`src/rtl/cirno_pkg.sv`:
```
// cirno_pkg: shared types and default sizes for the cirno register file.
// Defines the execute-port write opcode and a helper that classifies it.
package cirno_pkg;

    localparam int CIRNO_W     = 8;
    localparam int CIRNO_NREGS = 4;
    localparam int CIRNO_IMM_W = 6;

    // Execute-port write opcode; codes 5..7 are reserved and act as WR_NONE
    typedef enum logic [2:0] {
        WR_NONE   = 3'd0,
        WR_RESULT = 3'd1,
        WR_HI     = 3'd2,
        WR_LO     = 3'd3,
        WR_COPY   = 3'd4
    } wr_op_e;

    // Writes that never wait on the scoreboard
    function automatic logic is_plain_write(input wr_op_e op);
        return (op == WR_RESULT) || (op == WR_HI) || (op == WR_LO);
    endfunction

endpackage

```
`src/rtl/cirno_scoreboard.sv`:
```
// cirno_scoreboard: one pending bit per register for outstanding memory loads,
// plus the stall decode for operand reads and register copies.
// Optional macro CIRNO_REGFILE_BYPASS_EN: a memory writeback arriving in the
// same cycle as an operand read of its pending register releases that read.
module cirno_scoreboard
    import cirno_pkg::*;
#(
    parameter int NREGS = CIRNO_NREGS,
    parameter int AW    = $clog2(NREGS)
) (
    input  logic             i_clk,
    input  logic             i_rst,
    input  logic             i_ld_issue,
    input  logic [AW-1:0]    i_ld_addr,
    input  logic             i_mem_we,
    input  logic [AW-1:0]    i_mem_addr,
    input  logic             i_rd_en,
    input  logic             i_rx_en,
    input  logic             i_ry_en,
    input  logic [AW-1:0]    i_ra_x,
    input  logic [AW-1:0]    i_ra_y,
    input  logic             i_copy_req,
    input  logic [AW-1:0]    i_wr_src,
    output logic             o_stall,
    output logic [NREGS-1:0] o_pending
);

    logic [NREGS-1:0] r_pending;
    logic [NREGS-1:0] w_set;
    logic [NREGS-1:0] w_clr;
    logic             w_x_wait;
    logic             w_y_wait;
    logic             w_src_wait;

    genvar gi;
    generate
        for (gi = 0; gi < NREGS; gi++) begin : g_decode
            assign w_set[gi] = i_ld_issue && (i_ld_addr == AW'(gi));
            assign w_clr[gi] = i_mem_we && (i_mem_addr == AW'(gi));
        end
    endgenerate

    // Pending bits: a newly issued load outranks a returning one on the same register
    always_ff @(posedge i_clk or posedge i_rst) begin
        if (i_rst) begin
            r_pending <= '0;
        end else begin
            r_pending <= (r_pending & ~w_clr) | w_set;
        end
    end

`ifdef CIRNO_REGFILE_BYPASS_EN
    // Operand waits, released when the data is being written back this cycle
    always_comb begin
        w_x_wait = i_rx_en && r_pending[i_ra_x] && !(i_mem_we && (i_mem_addr == i_ra_x));
        w_y_wait = i_ry_en && r_pending[i_ra_y] && !(i_mem_we && (i_mem_addr == i_ra_y));
    end
`else
    // Operand waits on the registered scoreboard only
    always_comb begin
        w_x_wait = i_rx_en && r_pending[i_ra_x];
        w_y_wait = i_ry_en && r_pending[i_ra_y];
    end
`endif

    // Copy reads the stored array directly, so it always waits on its source
    assign w_src_wait = i_copy_req && r_pending[i_wr_src];

    assign o_stall   = (i_rd_en && (w_x_wait || w_y_wait)) || w_src_wait;
    assign o_pending = r_pending;

endmodule

```
`src/rtl/cirno_regfile.sv`:
```
// cirno_regfile: parametrised register file with registered X/Y operands,
// execute and memory write ports, half-word immediate loads, register copy
// and a load-pending scoreboard that stalls dependent reads.
// Optional macro CIRNO_REGFILE_BYPASS_EN: same-cycle writes forward into the
// operand registers (memory port first, then execute port, then stored value).
module cirno_regfile
    import cirno_pkg::*;
#(
    parameter int W     = CIRNO_W,
    parameter int NREGS = CIRNO_NREGS,
    parameter int IMM_W = CIRNO_IMM_W,
    parameter int AW    = $clog2(NREGS)
) (
    input  logic             i_clk,
    input  logic             i_rst,
    input  logic             i_rd_en,
    input  logic             i_rx_en,
    input  logic             i_ry_en,
    input  logic [AW-1:0]    i_ra_x,
    input  logic [AW-1:0]    i_ra_y,
    input  logic             i_y_is_imm,
    input  logic [IMM_W-1:0] i_imm,
    input  wr_op_e           i_wr_op,
    input  logic [AW-1:0]    i_wr_addr,
    input  logic [AW-1:0]    i_wr_src,
    input  logic [W-1:0]     i_result,
    input  logic             i_mem_we,
    input  logic [AW-1:0]    i_mem_addr,
    input  logic [W-1:0]     i_mem_data,
    input  logic             i_ld_issue,
    input  logic [AW-1:0]    i_ld_addr,
    output logic [W-1:0]     o_x,
    output logic [W-1:0]     o_y,
    output logic             o_stall,
    output logic [NREGS-1:0] o_pending
);

    localparam int HW = W / 2;

    logic [W-1:0]  r_regs [NREGS];
    logic [W-1:0]  w_reg_next [NREGS];
    logic [W-1:0]  r_x;
    logic [W-1:0]  r_y;
    logic [W-1:0]  w_imm_ext;
    logic [HW-1:0] w_imm_half;
    logic [W-1:0]  w_copy_val;
    logic [W-1:0]  w_x_rd;
    logic [W-1:0]  w_y_rd;
    logic          w_copy_req;
    logic          w_exec_we;
    logic          w_stall;

    // Immediate as a full operand (zero-extended, or truncated if wider than W)
    generate
        if (IMM_W >= W) begin : g_imm_trunc
            assign w_imm_ext = i_imm[W-1:0];
        end else begin : g_imm_zext
            assign w_imm_ext = {{(W-IMM_W){1'b0}}, i_imm};
        end
    endgenerate

    assign w_imm_half = i_imm[HW-1:0];
    assign w_copy_val = r_regs[i_wr_src];
    assign w_copy_req = (i_wr_op == WR_COPY);

    // A stalled copy is dropped; every other execute write goes through
    assign w_exec_we = is_plain_write(i_wr_op) || (w_copy_req && !w_stall);

    cirno_scoreboard #(
        .NREGS (NREGS),
        .AW    (AW)
    ) u_scoreboard (
        .i_clk      (i_clk),
        .i_rst      (i_rst),
        .i_ld_issue (i_ld_issue),
        .i_ld_addr  (i_ld_addr),
        .i_mem_we   (i_mem_we),
        .i_mem_addr (i_mem_addr),
        .i_rd_en    (i_rd_en),
        .i_rx_en    (i_rx_en),
        .i_ry_en    (i_ry_en),
        .i_ra_x     (i_ra_x),
        .i_ra_y     (i_ra_y),
        .i_copy_req (w_copy_req),
        .i_wr_src   (i_wr_src),
        .o_stall    (w_stall),
        .o_pending  (o_pending)
    );

    genvar gi;
    generate
        for (gi = 0; gi < NREGS; gi++) begin : g_reg
            logic         w_mem_hit;
            logic         w_exec_hit;
            logic [W-1:0] w_exec_val;

            assign w_mem_hit  = i_mem_we && (i_mem_addr == AW'(gi));
            assign w_exec_hit = w_exec_we && (i_wr_addr == AW'(gi));

            // Execute-port value; half-word loads merge with this register's other half
            always_comb begin
                w_exec_val = i_result;
                case (i_wr_op)
                    WR_HI:   w_exec_val = {w_imm_half, r_regs[gi][HW-1:0]};
                    WR_LO:   w_exec_val = {r_regs[gi][W-1:HW], w_imm_half};
                    WR_COPY: w_exec_val = w_copy_val;
                    default: w_exec_val = i_result;
                endcase
            end

            // Memory writeback outranks the execute port on the same register
            assign w_reg_next[gi] = w_mem_hit  ? i_mem_data :
                                    w_exec_hit ? w_exec_val : r_regs[gi];

            // Register storage
            always_ff @(posedge i_clk or posedge i_rst) begin
                if (i_rst) begin
                    r_regs[gi] <= '0;
                end else begin
                    r_regs[gi] <= w_reg_next[gi];
                end
            end
        end
    endgenerate

`ifdef CIRNO_REGFILE_BYPASS_EN
    assign w_x_rd = w_reg_next[i_ra_x];
    assign w_y_rd = w_reg_next[i_ra_y];
`else
    assign w_x_rd = r_regs[i_ra_x];
    assign w_y_rd = r_regs[i_ra_y];
`endif

    // Operand capture: frozen while stalled; a Y register read outranks the immediate
    always_ff @(posedge i_clk or posedge i_rst) begin
        if (i_rst) begin
            r_x <= '0;
            r_y <= '0;
        end else if (!w_stall) begin
            if (i_rd_en && i_rx_en) begin
                r_x <= w_x_rd;
            end
            if (i_rd_en && i_ry_en) begin
                r_y <= w_y_rd;
            end else if (i_y_is_imm) begin
                r_y <= w_imm_ext;
            end
        end
    end

    assign o_x     = r_x;
    assign o_y     = r_y;
    assign o_stall = w_stall;

endmodule

```
`config.mk`:
```
export PLATFORM = ihp-sg13g2
export DESIGN_NAME = cirno_regfile
export DESIGN_NICKNAME = d
export VERILOG_FILES = /design/src/rtl/cirno_pkg.sv /design/src/rtl/cirno_scoreboard.sv /design/src/rtl/cirno_regfile.sv
export SDC_FILE = /design/constraint.sdc
export NUM_CORES = 1
export LEC_CHECK = 0
export ABC_CLOCK_PERIOD_IN_PS = 3700
export BUFFER_PORTS_ARGS = -buffer_cell sg13g2_buf_4
export CORE_UTILIZATION = 40
export DETAILED_ROUTE_END_ITERATION = 16
export SLEW_MARGIN = 10
export SYNTH_ARGS = -nofsm -noshare
export SYNTH_HDL_FRONTEND = slang
export SYNTH_HIERARCHICAL = 1
export SYNTH_SLANG_ARGS = --single-unit
```
`constraint.sdc`:
```
create_clock -name i_clk -period 3.7 [get_ports i_clk]
set_clock_uncertainty 0.15 [all_clocks]
set_input_delay 0.74 -clock i_clk [delete_from_list [all_inputs] [get_ports i_clk]]
set_output_delay 0.74 -clock i_clk [all_outputs]
set_load 0.01 [all_outputs]
```
==> insert_results.sql, run 1 <==
INSERT INTO impl_metrics (metric_group, metric, value, unit) VALUES
('synth', 'synth_area_per_cell', '16.5', 'um^2'),
('setup_path', 'critPathArrivalTime', '1.63', 'ns'),
('place', 'place_ws', '1.21', 'ns'),
('timing', 'fin_crit_sh', '0.682', ''),
('grt', 'grt_first_pass_wirelength', '22700', 'um'),
('floorplan', 'tapCellCount', '0', ''),
('synth', 'syn_area', '0.00635', 'mm^2'),
('power', 'power.sequential.fraction', '0.623', ''),
('synth', 'ys.warnings.count', '4', ''),
('timing', 'setup_slack', '1.18', 'ns'),
('clock_tree', 'clk_transition_reported_paths', '0.05', 'ns'),
('power', 'power.static_leakage', '526', 'nW'),
('synth', 'synth_top_flop_cell', 'dfrbpq_1', ''),
('route', 'antenna_left', '0', ''),
('setup_path', 'critical_path_class', 'input port to output pin', ''),
('timing', 'final_max_slew_viol_count', '0', ''),
('setup_path', 'setup.worst_path.end_class', 'output pin', ''),
('setup_path', 'crit-reg2reg-launch', 'u_scoreboard/o_pending[2]$_DFF_PP0_', ''),
('clock_tree', 'clock_tree.htree_level_count', '3', ''),
('clock_tree', 'cts_root_buffer', 'buf_4', ''),
('timing', 'timing.slew.headroom', '0.821', ''),
('route', 'wl_metal4', '532', 'um'),
('min_path', 'hold_path_end', 'o_y[7]$_DFFE_PP0P_', ''),
('synth', 'mappedNetlistNets', '429', ''),
('setup_path', 'timing.critical_path.from', 'i_wr_op[0]', ''),
('clock_tree', 'tritoncts.num_buffers', '9', ''),
('timing', 'number_of_max_fanout_violations_in_the_final_report', '0', ''),
('power', 'power.switching_fraction', '0.230', ''),
('synth', 'syn_inst', '384', ''),
('synth', 'synth.distinct_cells', '28', ''),
('place', 'globalplace.congestion', '0.521', ''),
('timing', 'post-route-min-period', '2.52', 'ns'),
('power', 'max-vdd-ir-drop', '0.00292', 'V'),
('floorplan', 'num_rows', '32', ''),
('clock_tree', 'clock_latency', '0.24', 'ns'),
('route', 'route.metal3.wl', '6870', 'um'),
('setup_path', 'cp_cell_sequence', 'buf_4, nand2b_1, nor2_1, nand2_1, nand4_1, buf_1, buf_4', ''),
('setup_path', 'cell_type_group_with_the_largest_total_delay_on_the_critical_path', 'simple AND/OR/NAND/NOR gates', ''),
('setup_path', 'rr_endpoint', 'r_regs[14]$_DFFE_PP0P_', ''),
('status', 'outcome', 'complete, no violations', ''),
('place', 'buffer_ports.inserted', '65', ''),
('timing', 'worst-slew-pin-transition', '0.449', 'ns'),
('grt', 'first_global_vias', '3343', ''),
('min_path', 'min_path_type', 'register to register', ''),
('power', 'share_clk_of_total_power', '0.138', ''),
('route', 'metal2Wirelength', '7210', 'um'),
('grt', 'grtUsageTotal', '0.0779', ''),
('floorplan', 'design.portCount', '66', ''),
('cells_and_area', 'antenna-diode-count', '0', ''),
('clock_tree', 'postCtsHoldBufs', '0', ''),
('clock_tree', 'cts_num_sinks', '52', ''),
('route', 'remaining_drc_errors', '0', ''),
('route', 'drtPass1Iterations', '4', ''),
('route', 'drt_first_iter_violations', '158', ''),
('route', 'vias', '3277', ''),
('grt', 'overflow', '0', ''),
('setup_path', 'cp_max_fo', '8', ''),
('route', 'topRoutingLayerUsed', 'Metal5', ''),
('setup_path', 'r2r.worst_path.cells', '9', ''),
('floorplan', 'die_height', '161', 'um'),
('job', 'cap_viol_max_count', '0', ''),
('setup_path', 'critical-path-max-stage-delay', '0.19', 'ns'),
('synth', 'postSynthRegisterBits', '52', ''),
('setup_path', 'r2r_slack', '1.77', 'ns'),
('cells_and_area', 'final_core_util', '0.491', ''),
('power', 'intPower', '1.24', 'mW'),
('setup_path', 'critPathLaunchType', 'input port', ''),
('floorplan', 'core-area', '0.0152', 'mm^2'),
('floorplan', 'floorplan.die.width', '161', 'um'),
('floorplan', 'start_util', '0.419', ''),
('clock_tree', 'cts.repair_timing.setup_buffer_count', '0', '');
[placed cells by master, fill, tap and decap left out]
master / n
nand3_1: 55
and2_1: 6
and3_1: 3
buf_1: 33
o21ai_1: 10
inv_1: 21
dfrbpq_1: 52
mux2_2: 1
a22oi_1: 50
nand2b_1: 5
nor2b_2: 1
nor2b_1: 14
buf_4: 74
a21oi_1: 42
inv_2: 1
nand2_1: 25
nor2_1: 9
a221oi_1: 3
mux2_1: 27
nand4_1: 3
nor2_2: 1
mux4_1: 17
nand3b_1: 9
nand2_2: 1
a21o_1: 2
or2_1: 2
[area by class of cell]
| class | instances | area [um^2] |
|---|---|---|
| fill | 879 | 7720 |
| multi-input combinational | 286 | 3450 |
| sequential | 52 | 2550 |
| timing repair buffer | 98 | 1180 |
| clock buffer | 9 | 131 |
| inverter | 18 | 99.8 |
| clock inverter | 4 | 21.8 |
[state kept, by name, summed over array words and instances, names as in the netlist]
signal	count
r_regs	32
o_x	8
o_y	8
u_scoreboard/o_pending	4
[synthesized netlist by cell type, types with 3 or more instances]
cell      count  area share
buf_4         3      0.0069
and2_1        6      0.0086
mux4_1       17        0.10
nand2b_1      5      0.0071
o21ai_1      10       0.014
nand4_1       3      0.0051
nor2b_1      14       0.020
buf_1        19       0.022
dfrbpq_1     52        0.40
a221oi_1      3      0.0069
nor2_1        9       0.010
and3_1        3      0.0060
nand3b_1      9       0.018
inv_1        17       0.015
nand2_1      25       0.029
nand3_1      55       0.079
mux2_1       27       0.077
a22oi_1      50       0.085
buf_2         5      0.0071
a21oi_1      42       0.060
[worst reg2reg max path, stage delays in order (launching register included)]
cell and delay, ns:
dfrbpq_1 0.23, mux4_1 0.21, nand2_1 0.05, nand4_1 0.20, buf_1 0.20, inv_2 0.07, nand2_2 0.09, a221oi_1 0.33
nand3_1 0.15, a22oi_1 0.11
[per-layer routing]
layer / track usage / vias up
Metal1: - / 1664
Metal2: 0.185 / 1498
Metal3: 0.130 / 109
Metal4: 0.000524 / 6
Metal5: 0.00231 / -
[per-stage QoR]
stage / hold slack [ns] / cell area (um^2) / total power [mW] / instances
after detailed placement: 0.148 / 7280 / 1.40 / 454
after CTS: 0.164 / 7440 / 1.62 / 467
after floorplan: 0.153 / 6350 / 1.21 / 384
final: 0.162 / 7440 / 1.61 / 467
after global routing: 0.184 / 7440 / 1.68 / 467
after global placement: 0.145 / 7280 / 1.39 / 454
[cell families after synthesis]
group                  Yosys count  synth area share
AOI/OAI and AO/OA              107             0.171
buffers and inverters           46            0.0552
DFF                             52             0.401
and+or+nand+nor                134             0.191
muxes                           45             0.182
[power by group through the flow]
stage,clock (mW),sequential (mW),combinational (mW)
global placement,0,1.01,0.379
floorplan,0,0.994,0.219
detailed placement,0,1.01,0.384
CTS,0.228,1.00,0.385
finish,0.222,1.00,0.383
global route,0.249,1.02,0.417
[how the worst max path moves through the flow]
stage | to | slack (ns) | cells past startpoint
finish | o_stall | 1.18 | 7
global route | o_stall | 1.11 | 7
CTS | o_stall | 1.21 | 6
detailed placement | r_regs[14]$_DFFE_PP0P_ | 1.21 | 10
global placement | o_stall | 1.24 | 7
floorplan | r_regs[7]$_DFFE_PP0P_ | 1.49 | 11
No activity file was read; power rests on OpenSTA's default activity.
==> inputs of run 2 (changes only) <==
--- a/config.mk
+++ b/config.mk
@@ -5,7 +5,8 @@
 export SDC_FILE = /design/constraint.sdc
 export NUM_CORES = 1
 export LEC_CHECK = 0
-export ABC_CLOCK_PERIOD_IN_PS = 3700
+export ABC_AREA = 1
+export ABC_CLOCK_PERIOD_IN_PS = 2400
 export BUFFER_PORTS_ARGS = -buffer_cell sg13g2_buf_4
 export CORE_UTILIZATION = 40
 export DETAILED_ROUTE_END_ITERATION = 16
==> constraint.sdc (replaced) <==
create_clock -name i_clk -period 2.4 [get_ports i_clk]
set_clock_uncertainty 0.15 [all_clocks]
set_input_delay 0.48 -clock i_clk [delete_from_list [all_inputs] [get_ports i_clk]]
set_output_delay 0.48 -clock i_clk [all_outputs]
set_load 0.01 [all_outputs]
==> insert_results.sql, run 2 <==
INSERT INTO impl_metrics (metric_group, metric, value, unit) VALUES
('status', 'outcome', 'complete, no violations', ''),
('clock_tree', 'cts_tree', 'done', ''),
('route', 'remaining_drc_errors', '0', ''),
('synth', 'multiplexer_share_of_the_synthesized_area', '0', ''),
('synth', 'syn_inst', '618', ''),
('synth', 'synth.top_cells.by_area', 'dfrbpq_1 36%, nand2_1 27%, nand3_1 6.2%', ''),
('clock_tree', 'clock_latency', '0.24', 'ns'),
('setup_path', 'critPathLaunchType', 'input port', ''),
('clock_tree', 'cts_root_buffer', 'buf_4', ''),
('synth', 'synth-compound-area-share', '0.131', ''),
('route', 'wl', '17100', 'um'),
('place', 'globalplace.congestion', '0.497', ''),
('floorplan', 'design.portCount', '66', ''),
('route', 'vias', '4148', ''),
('clock_tree', 'clock_tree.htree_level_count', '3', ''),
('grt', 'grt_start_max_net_pins', '9', ''),
('grt', 'grt_first_pass_wirelength', '27300', 'um'),
('grt', 'first_global_vias', '4145', ''),
('setup_path', 'cell_type_group_with_the_largest_total_delay_on_the_critical_path', 'simple AND/OR/NAND/NOR gates', ''),
('grt', 'grtUsageTotal', '0.0848', ''),
('floorplan', 'die_footprint', '0.0280', 'mm^2'),
('cells_and_area', 'nets', '754', ''),
('timing', 'setup_slack', '0.346', 'ns'),
('synth', 'post-synth-top-area-fraction', '0.363', ''),
('setup_path', 'cp_cell_sequence', 'buf_4, inv_1, nand2_1, nand3_1, nand3_1, nand2_1, nand2_1, nand2_1, o21ai_1, nand4_1, nand2_2, nand2_1, nand2_1', ''),
('cells_and_area', 'area_occupied_by_multi_input_gates', '0.00391', 'mm^2'),
('timing', 'finalSetupViolations', '0', ''),
('place', 'place_ws', '0.142', 'ns'),
('synth', 'ys.warnings.count', '4', ''),
('synth', 'postSynthRegisterBits', '52', ''),
('clock_tree', 'clk_transition_reported_paths', '0.05', 'ns'),
('timing', 'setup-tns-final', '0', 'ns'),
('clock_tree', 'postCtsHoldBufs', '0', ''),
('synth', 'synth.distinct_cells', '22', ''),
('setup_path', 'timing.critical_path.mode_cell', 'nand2_1', ''),
('cells_and_area', 'largest_register_ffs', '32', ''),
('floorplan', 'tapCellCount', '0', ''),
('timing', 'finalHoldViolCount', '0', ''),
('setup_path', 'critical_path_class', 'input port to register', ''),
('place', 'placed_cells', '698', ''),
('clock_tree', 'clock_tree.buffer_depth', '2', ''),
('synth', 'synth_seq_area_share', '0.363', ''),
('setup_path', 'critPathArrivalTime', '2.02', 'ns'),
('place', 'detailed_place_hpwl', '14400', 'um'),
('synth', 'synth_top_flop_cell', 'dfrbpq_1', ''),
('synth', 'synth_most_common_cell', 'nand2_1', ''),
('setup_path', 'cp_slowest_cell', 'nand4_1', ''),
('synth', 'synth_largest_area_cell', 'dfrbpq_1', ''),
('cells_and_area', 'final_cell_mix', '265 x nand2_1, 74 x buf_4, 58 x inv_1', ''),
('power', 'post-layout-total-power', '2.39', 'mW'),
('power', 'pwr_density_cell', '292', 'mW/mm^2'),
('route', 'detail_route.wl_per_cell', '24.1', 'um'),
('setup_path', 'critical_path_buf_inv_count', '2', ''),
('clock_tree', 'cts_num_sinks', '52', ''),
('clock_tree', 'quantity_of_gates_resized_following_cts', '0', ''),
('setup_path', 'critPathRequiredTime', '2.37', 'ns'),
('route', 'detail_route.vias_per_cell', '5.83', ''),
('route', 'drtPass1Iterations', '4', ''),
('synth', 'ys_top_cells_by_count', '265 x nand2_1, 54 x inv_1, 52 x dfrbpq_1, 48 x nand3_1, 43 x a21oi_1', ''),
('cells_and_area', 'register_area', '0.00255', 'mm^2'),
('timing', 'final_max_slew_viol_count', '0', ''),
('floorplan', 'start_util', '0.413', ''),
('synth', 'mappedNetlistNets', '663', ''),
('synth', 'synthSimpleGateAreaFrac', '0.426', ''),
('cells_and_area', 'fill_cells', '1085', ''),
('cells_and_area', 'layout.cells.most_common', 'nand2_1', ''),
('min_path', 'min_path_type', 'register to register', ''),
('floorplan', 'num_rows', '34', ''),
('route', 'antenna_left', '0', ''),
('setup_path', 'cp_max_fo', '8', ''),
('timing', 'maximum_clock_frequency', '487', 'MHz'),
('synth', 'yosys.area_share.xor_xnor', '0', ''),
('grt', 'overflow', '0', ''),
('floorplan', 'floorplan.die.width', '167', 'um'),
('grt', 'antenna_found_initial', '0', ''),
('cells_and_area', 'antenna-diode-count', '0', ''),
('floorplan', 'die_height', '167', 'um'),
('power', 'power.static_leakage', '578', 'nW'),
('cells_and_area', 'top_register', 'r_regs', ''),
('cells_and_area', 'areaGrowthSynthToFinish', '16.7', '%'),
('setup_path', 'setup.worst_path.end_class', 'register', ''),
('timing', 'fin_crit_sh', '0.856', ''),
('setup_path', 'critical-path-max-stage-delay', '0.44', 'ns'),
('timing', 'timing.slew.headroom', '0.844', ''),
('synth', 'syn_area', '0.00701', 'mm^2'),
('cells_and_area', 'share_of_final_layout_standard_cells_stronger_than_drive_strength_1', '0.125', ''),
('job', 'cap_viol_max_count', '0', ''),
('cells_and_area', 'finish.cell_count_without_fillers', '711', ''),
('timing', 'post-route-min-period', '2.05', 'ns'),
('timing', 'grt_setup_unrepaired', 'no', ''),
('timing', 'number_of_max_fanout_violations_in_the_final_report', '0', ''),
('setup_path', 'r2r_slack', '0.43', 'ns'),
('synth', 'synth_area_per_cell', '11.3', 'um^2'),
('power', 'max-vdd-ir-drop', '0.0131', 'V'),
('floorplan', 'core-area', '0.0170', 'mm^2'),
('clock_tree', 'tritoncts.num_buffers', '9', ''),
('synth', 'synth_comb_area_leader', 'simple AND/OR/NAND/NOR gates', ''),
('place', 'buffer_ports.inserted', '65', ''),
('route', 'drt_first_iter_violations', '222', ''),
('clock_tree', 'cts.repair_timing.setup_buffer_count', '0', ''),
('timing', 'worst-slew-pin-transition', '0.392', 'ns');
[run 2: cell types whose count changed after synthesis, sizes merged, moves of 3 or more]
cell / previous run / this run
nand4: 3 / 8
inv: 18 / 57
mux4: 17 / 0
mux2: 28 / 0
o21ai: 10 / 41
nor3: 0 / 4
a22oi: 50 / 12
nand2: 26 / 274
nand3b: 9 / 0
nor2: 10 / 28
a221oi: 3 / 0
and2: 6 / 0
nand3: 55 / 48
[run 2: final timing paths]
path / start / to / depth (start not counted)
setup reg to reg: u_scoreboard/o_pending[2]$_DFF_PP0_ / r_regs[13]$_DFFE_PP0P_ / 13
setup / recovery: i_ra_x[1] / r_regs[13]$_DFFE_PP0P_ / 13
hold reg to reg: o_y[1]$_DFFE_PP0P_ / o_y[1]$_DFFE_PP0P_ / 2
hold / removal: o_y[1]$_DFFE_PP0P_ / o_y[1]$_DFFE_PP0P_ / 2
min in group asynchronous: i_rst / u_scoreboard/o_pending[2]$_DFF_PP0_ / 2
max in group asynchronous: i_rst / o_x[7]$_DFFE_PP0P_ / 4
[run 2: area by class of cell]
| type | instances | area share |
|---|---|---|
| Inverter | 57 | 0.0386 |
| Timing Repair Buffer | 108 | 0.154 |
| Sequential cell | 52 | 0.312 |
| Clock inverter | 4 | 0.00266 |
| Clock buffer | 9 | 0.0160 |
| Multi-Input combinational cell | 481 | 0.478 |
[run 2: where the power goes]
part           switching [mW]  total (mW)  internal (mW)
combinational           0.319       0.564          0.245
clock                   0.203       0.347          0.144
sequential             0.0941        1.48           1.39
[run 2: cells by family (layout without fill, tap and decap cells)]
family          count (synthesis)  in the layout
buf+inv                        85            178
flops                          52             52
compound gates                 98             98
simple gates                  383            383
[run 2: worst min-delay path: stages, from the launching register on]
cell and delay, ns:
dfrbpq_1 0.19, nand2_1 0.04, o21ai_1 0.04
[run 2: stage by stage]
step	hold WS (ns)	instance area, um^2	util
after floorplan	0.126	7010	-
after global placement	0.136	8030	0.473
after detailed placement	0.136	8030	0.473
after CTS	0.152	8180	0.482
after global routing	0.165	8180	0.482
final	0.148	8180	0.482
[run 2: layer usage]
metal / vias to the layer above / routed length, um / track usage / share of wire
Metal3: 75 / 7810 / 0.138 / 0.46
Metal1: 2192 / - / - / -
Metal5: - / 8 / 0 / 0.00047
Metal2: 1879 / 8930 / 0.209 / 0.52
Metal4: 2 / 364 / 0 / 0.021
==> inputs of run 3 (changes only) <==
--- a/config.mk
+++ b/config.mk
@@ -10,6 +10,7 @@
 export BUFFER_PORTS_ARGS = -buffer_cell sg13g2_buf_4
 export CORE_UTILIZATION = 40
 export DETAILED_ROUTE_END_ITERATION = 16
+export PLACE_DENSITY_LB_ADDON = 0.2
 export SLEW_MARGIN = 10
 export SYNTH_ARGS = -nofsm -noshare
 export SYNTH_HDL_FRONTEND = slang
==> insert_results.sql, run 3 (synthesis results as in run 2) <==
INSERT INTO impl_metrics (metric_group, metric, value, unit) VALUES
('timing', 'worst-slew-pin-transition', '0.347', 'ns'),
('clock_tree', 'clock_tree.buffer_depth', '2', ''),
('floorplan', 'die_height', '167', 'um'),
('floorplan', 'design.portCount', '66', ''),
('route', 'antenna_left', '0', ''),
('place', 'buffer_ports.inserted', '65', ''),
('route', 'wl', '17000', 'um'),
('setup_path', 'critPathArrivalTime', '1.90', 'ns'),
('power', 'pwr_density_cell', '291', 'mW/mm^2'),
('cells_and_area', 'share_of_final_layout_standard_cells_stronger_than_drive_strength_1', '0.125', ''),
('job', 'cap_viol_max_count', '0', ''),
('floorplan', 'die_footprint', '0.0280', 'mm^2'),
('grt', 'grt_start_max_net_pins', '9', ''),
('clock_tree', 'cts_root_buffer', 'buf_4', ''),
('clock_tree', 'cts_num_sinks', '52', ''),
('setup_path', 'cp_cell_sequence', 'buf_4, inv_2, nor2b_2, nand2_1, nand2_1, nand2_1, nand2_1, nand2_1, nand2_1, o21ai_1, nand4_1, nand2_2, nand2_1, nand2_1', ''),
('grt', 'antenna_found_initial', '0', ''),
('grt', 'first_global_vias', '4062', ''),
('timing', 'setup-tns-final', '0', 'ns'),
('route', 'detail_route.vias_per_cell', '5.93', ''),
('place', 'globalplace.congestion', '0.491', ''),
('timing', 'timing.slew.headroom', '0.862', ''),
('setup_path', 'critPathRequiredTime', '2.36', 'ns'),
('min_path', 'min_path_type', 'register to register', ''),
('min_path', 'timing.hold.worst_path_depth', '2', ''),
('setup_path', 'cp_max_fo', '8', ''),
('timing', 'finalSetupViolations', '0', ''),
('grt', 'grt_first_pass_wirelength', '26500', 'um'),
('clock_tree', 'cts.repair_timing.setup_buffer_count', '0', ''),
('floorplan', 'floorplan.die.width', '167', 'um'),
('setup_path', 'timing.critical_path.mode_cell', 'nand2_1', ''),
('floorplan', 'start_util', '0.413', ''),
('setup_path', 'critPathLaunchType', 'input port', ''),
('route', 'drtPass1Iterations', '5', ''),
('clock_tree', 'tritoncts.num_buffers', '9', ''),
('cells_and_area', 'largest_register_ffs', '32', ''),
('cells_and_area', 'final_cell_mix', '265 x nand2_1, 74 x buf_4, 58 x inv_1', ''),
('setup_path', 'critical_path_class', 'input port to register', ''),
('clock_tree', 'quantity_of_gates_resized_following_cts', '0', ''),
('setup_path', 'rr_endpoint', 'r_regs[14]$_DFFE_PP0P_', ''),
('power', 'max-vdd-ir-drop', '0.00427', 'V'),
('route', 'drt_first_iter_violations', '270', ''),
('setup_path', 'critical-path-max-stage-delay', '0.39', 'ns'),
('cells_and_area', 'nets', '756', ''),
('status', 'outcome', 'complete, no violations', ''),
('cells_and_area', 'areaGrowthSynthToFinish', '16.9', '%'),
('timing', 'post-route-min-period', '1.94', 'ns'),
('cells_and_area', 'top_register', 'r_regs', ''),
('setup_path', 'r2r.worst_path.cells', '13', ''),
('timing', 'finalHoldViolCount', '0', ''),
('cells_and_area', 'antenna-diode-count', '0', ''),
('min_path', 'min_delay_startpoint', 'o_y[1]$_DFFE_PP0P_', ''),
('timing', 'final_max_slew_viol_count', '0', ''),
('timing', 'setup_slack', '0.461', 'ns'),
('clock_tree', 'clock_tree.htree_level_count', '3', ''),
('power', 'post-layout-total-power', '2.39', 'mW'),
('route', 'detail_route.wl_per_cell', '23.9', 'um'),
('clock_tree', 'cts_tree', 'done', ''),
('setup_path', 'crit-reg2reg-launch', 'u_scoreboard/o_pending[2]$_DFF_PP0_', ''),
('power', 'power.static_leakage', '581', 'nW'),
('setup_path', 'r2r_slack', '0.50', 'ns'),
('clock_tree', 'clk_transition_reported_paths', '0.05', 'ns'),
('floorplan', 'tapCellCount', '0', ''),
('floorplan', 'num_rows', '34', ''),
('timing', 'grt_setup_unrepaired', 'no', ''),
('timing', 'fin_crit_sh', '0.808', ''),
('cells_and_area', 'layout.cells.most_common', 'nand2_1', ''),
('floorplan', 'core-area', '0.0170', 'mm^2'),
('timing', 'number_of_max_fanout_violations_in_the_final_report', '0', ''),
('place', 'place_ws', '0.228', 'ns'),
('timing', 'maximum_clock_frequency', '516', 'MHz'),
('min_path', 'hold_path_end', 'o_y[1]$_DFFE_PP0P_', ''),
('place', 'detailed_place_hpwl', '14300', 'um'),
('clock_tree', 'clock_latency', '0.24', 'ns'),
('setup_path', 'cp_slowest_cell', 'nand4_1', ''),
('clock_tree', 'postCtsHoldBufs', '0', ''),
('grt', 'overflow', '0', ''),
('route', 'remaining_drc_errors', '0', ''),
('grt', 'grtUsageTotal', '0.0825', ''),
('route', 'vias', '4227', ''),
('setup_path', 'setup.worst_path.end_class', 'register', '');
run 3: cell types whose count changed in the layout (fill, tap and decap cells not counted):
cell / before / now
buf_1: 43 / 45
run 3: cell type report:
type | instances | area, um^2
Clock buffer | 9 | 131
Clock inverter | 4 | 21.8
Fill cell | 1060 | 8770
Inverter | 57 | 316
Multi-Input combinational cell | 481 | 3910
Sequential cell | 52 | 2550
Timing Repair Buffer | 110 | 1270
run 3: worst max-delay path, delay by kind of cell:
kind / cells / cell delay [ns]
simple gates: 11 / 0.99
compound gates: 1 / 0.33
buf+inv: 2 / 0.09
run 3: metal layers:
layer   vias up  part of all wire  GRT usage  wire length [um]
Metal1     2195                 -          -                 -
Metal2     1900              0.51      0.209              8600
Metal3      132              0.45      0.130              7720
Metal4        0             0.041          0               705
Metal5        -                 0          0                 0
run 3: power by group:
part           internal (mW)  switching (mW)
sequential              1.39          0.0906
combinational          0.245           0.324
clock                  0.144           0.195
total                   1.78           0.610
run 3: through the flow:
step	utilization	instances	area [um^2]	hold slack [ns]
3_5_place_dp	0.474	700	8040	0.134
2_1_floorplan	-	618	7010	0.126
6_report	0.483	713	8190	0.145
3_3_place_gp	0.474	700	8040	0.134
4_1_cts	0.483	713	8190	0.149
5_1_grt	0.483	713	8190	0.164
run 3: worst max path at each step:
stage,startpoint,to,cells past startpoint
final,i_ra_y[1],r_regs[14]$_DFFE_PP0P_,14
after floorplan,i_wr_op[0],r_regs[12]$_DFFE_PP0P_,12
after detailed placement,i_ra_y[1],r_regs[29]$_DFFE_PP0P_,14
after global placement,i_ra_y[1],r_regs[1]$_DFFE_PP0P_,14
after global routing,u_scoreboard/o_pending[2]$_DFF_PP0_,r_regs[25]$_DFFE_PP0P_,13
after CTS,i_ra_y[1],r_regs[29]$_DFFE_PP0P_,14
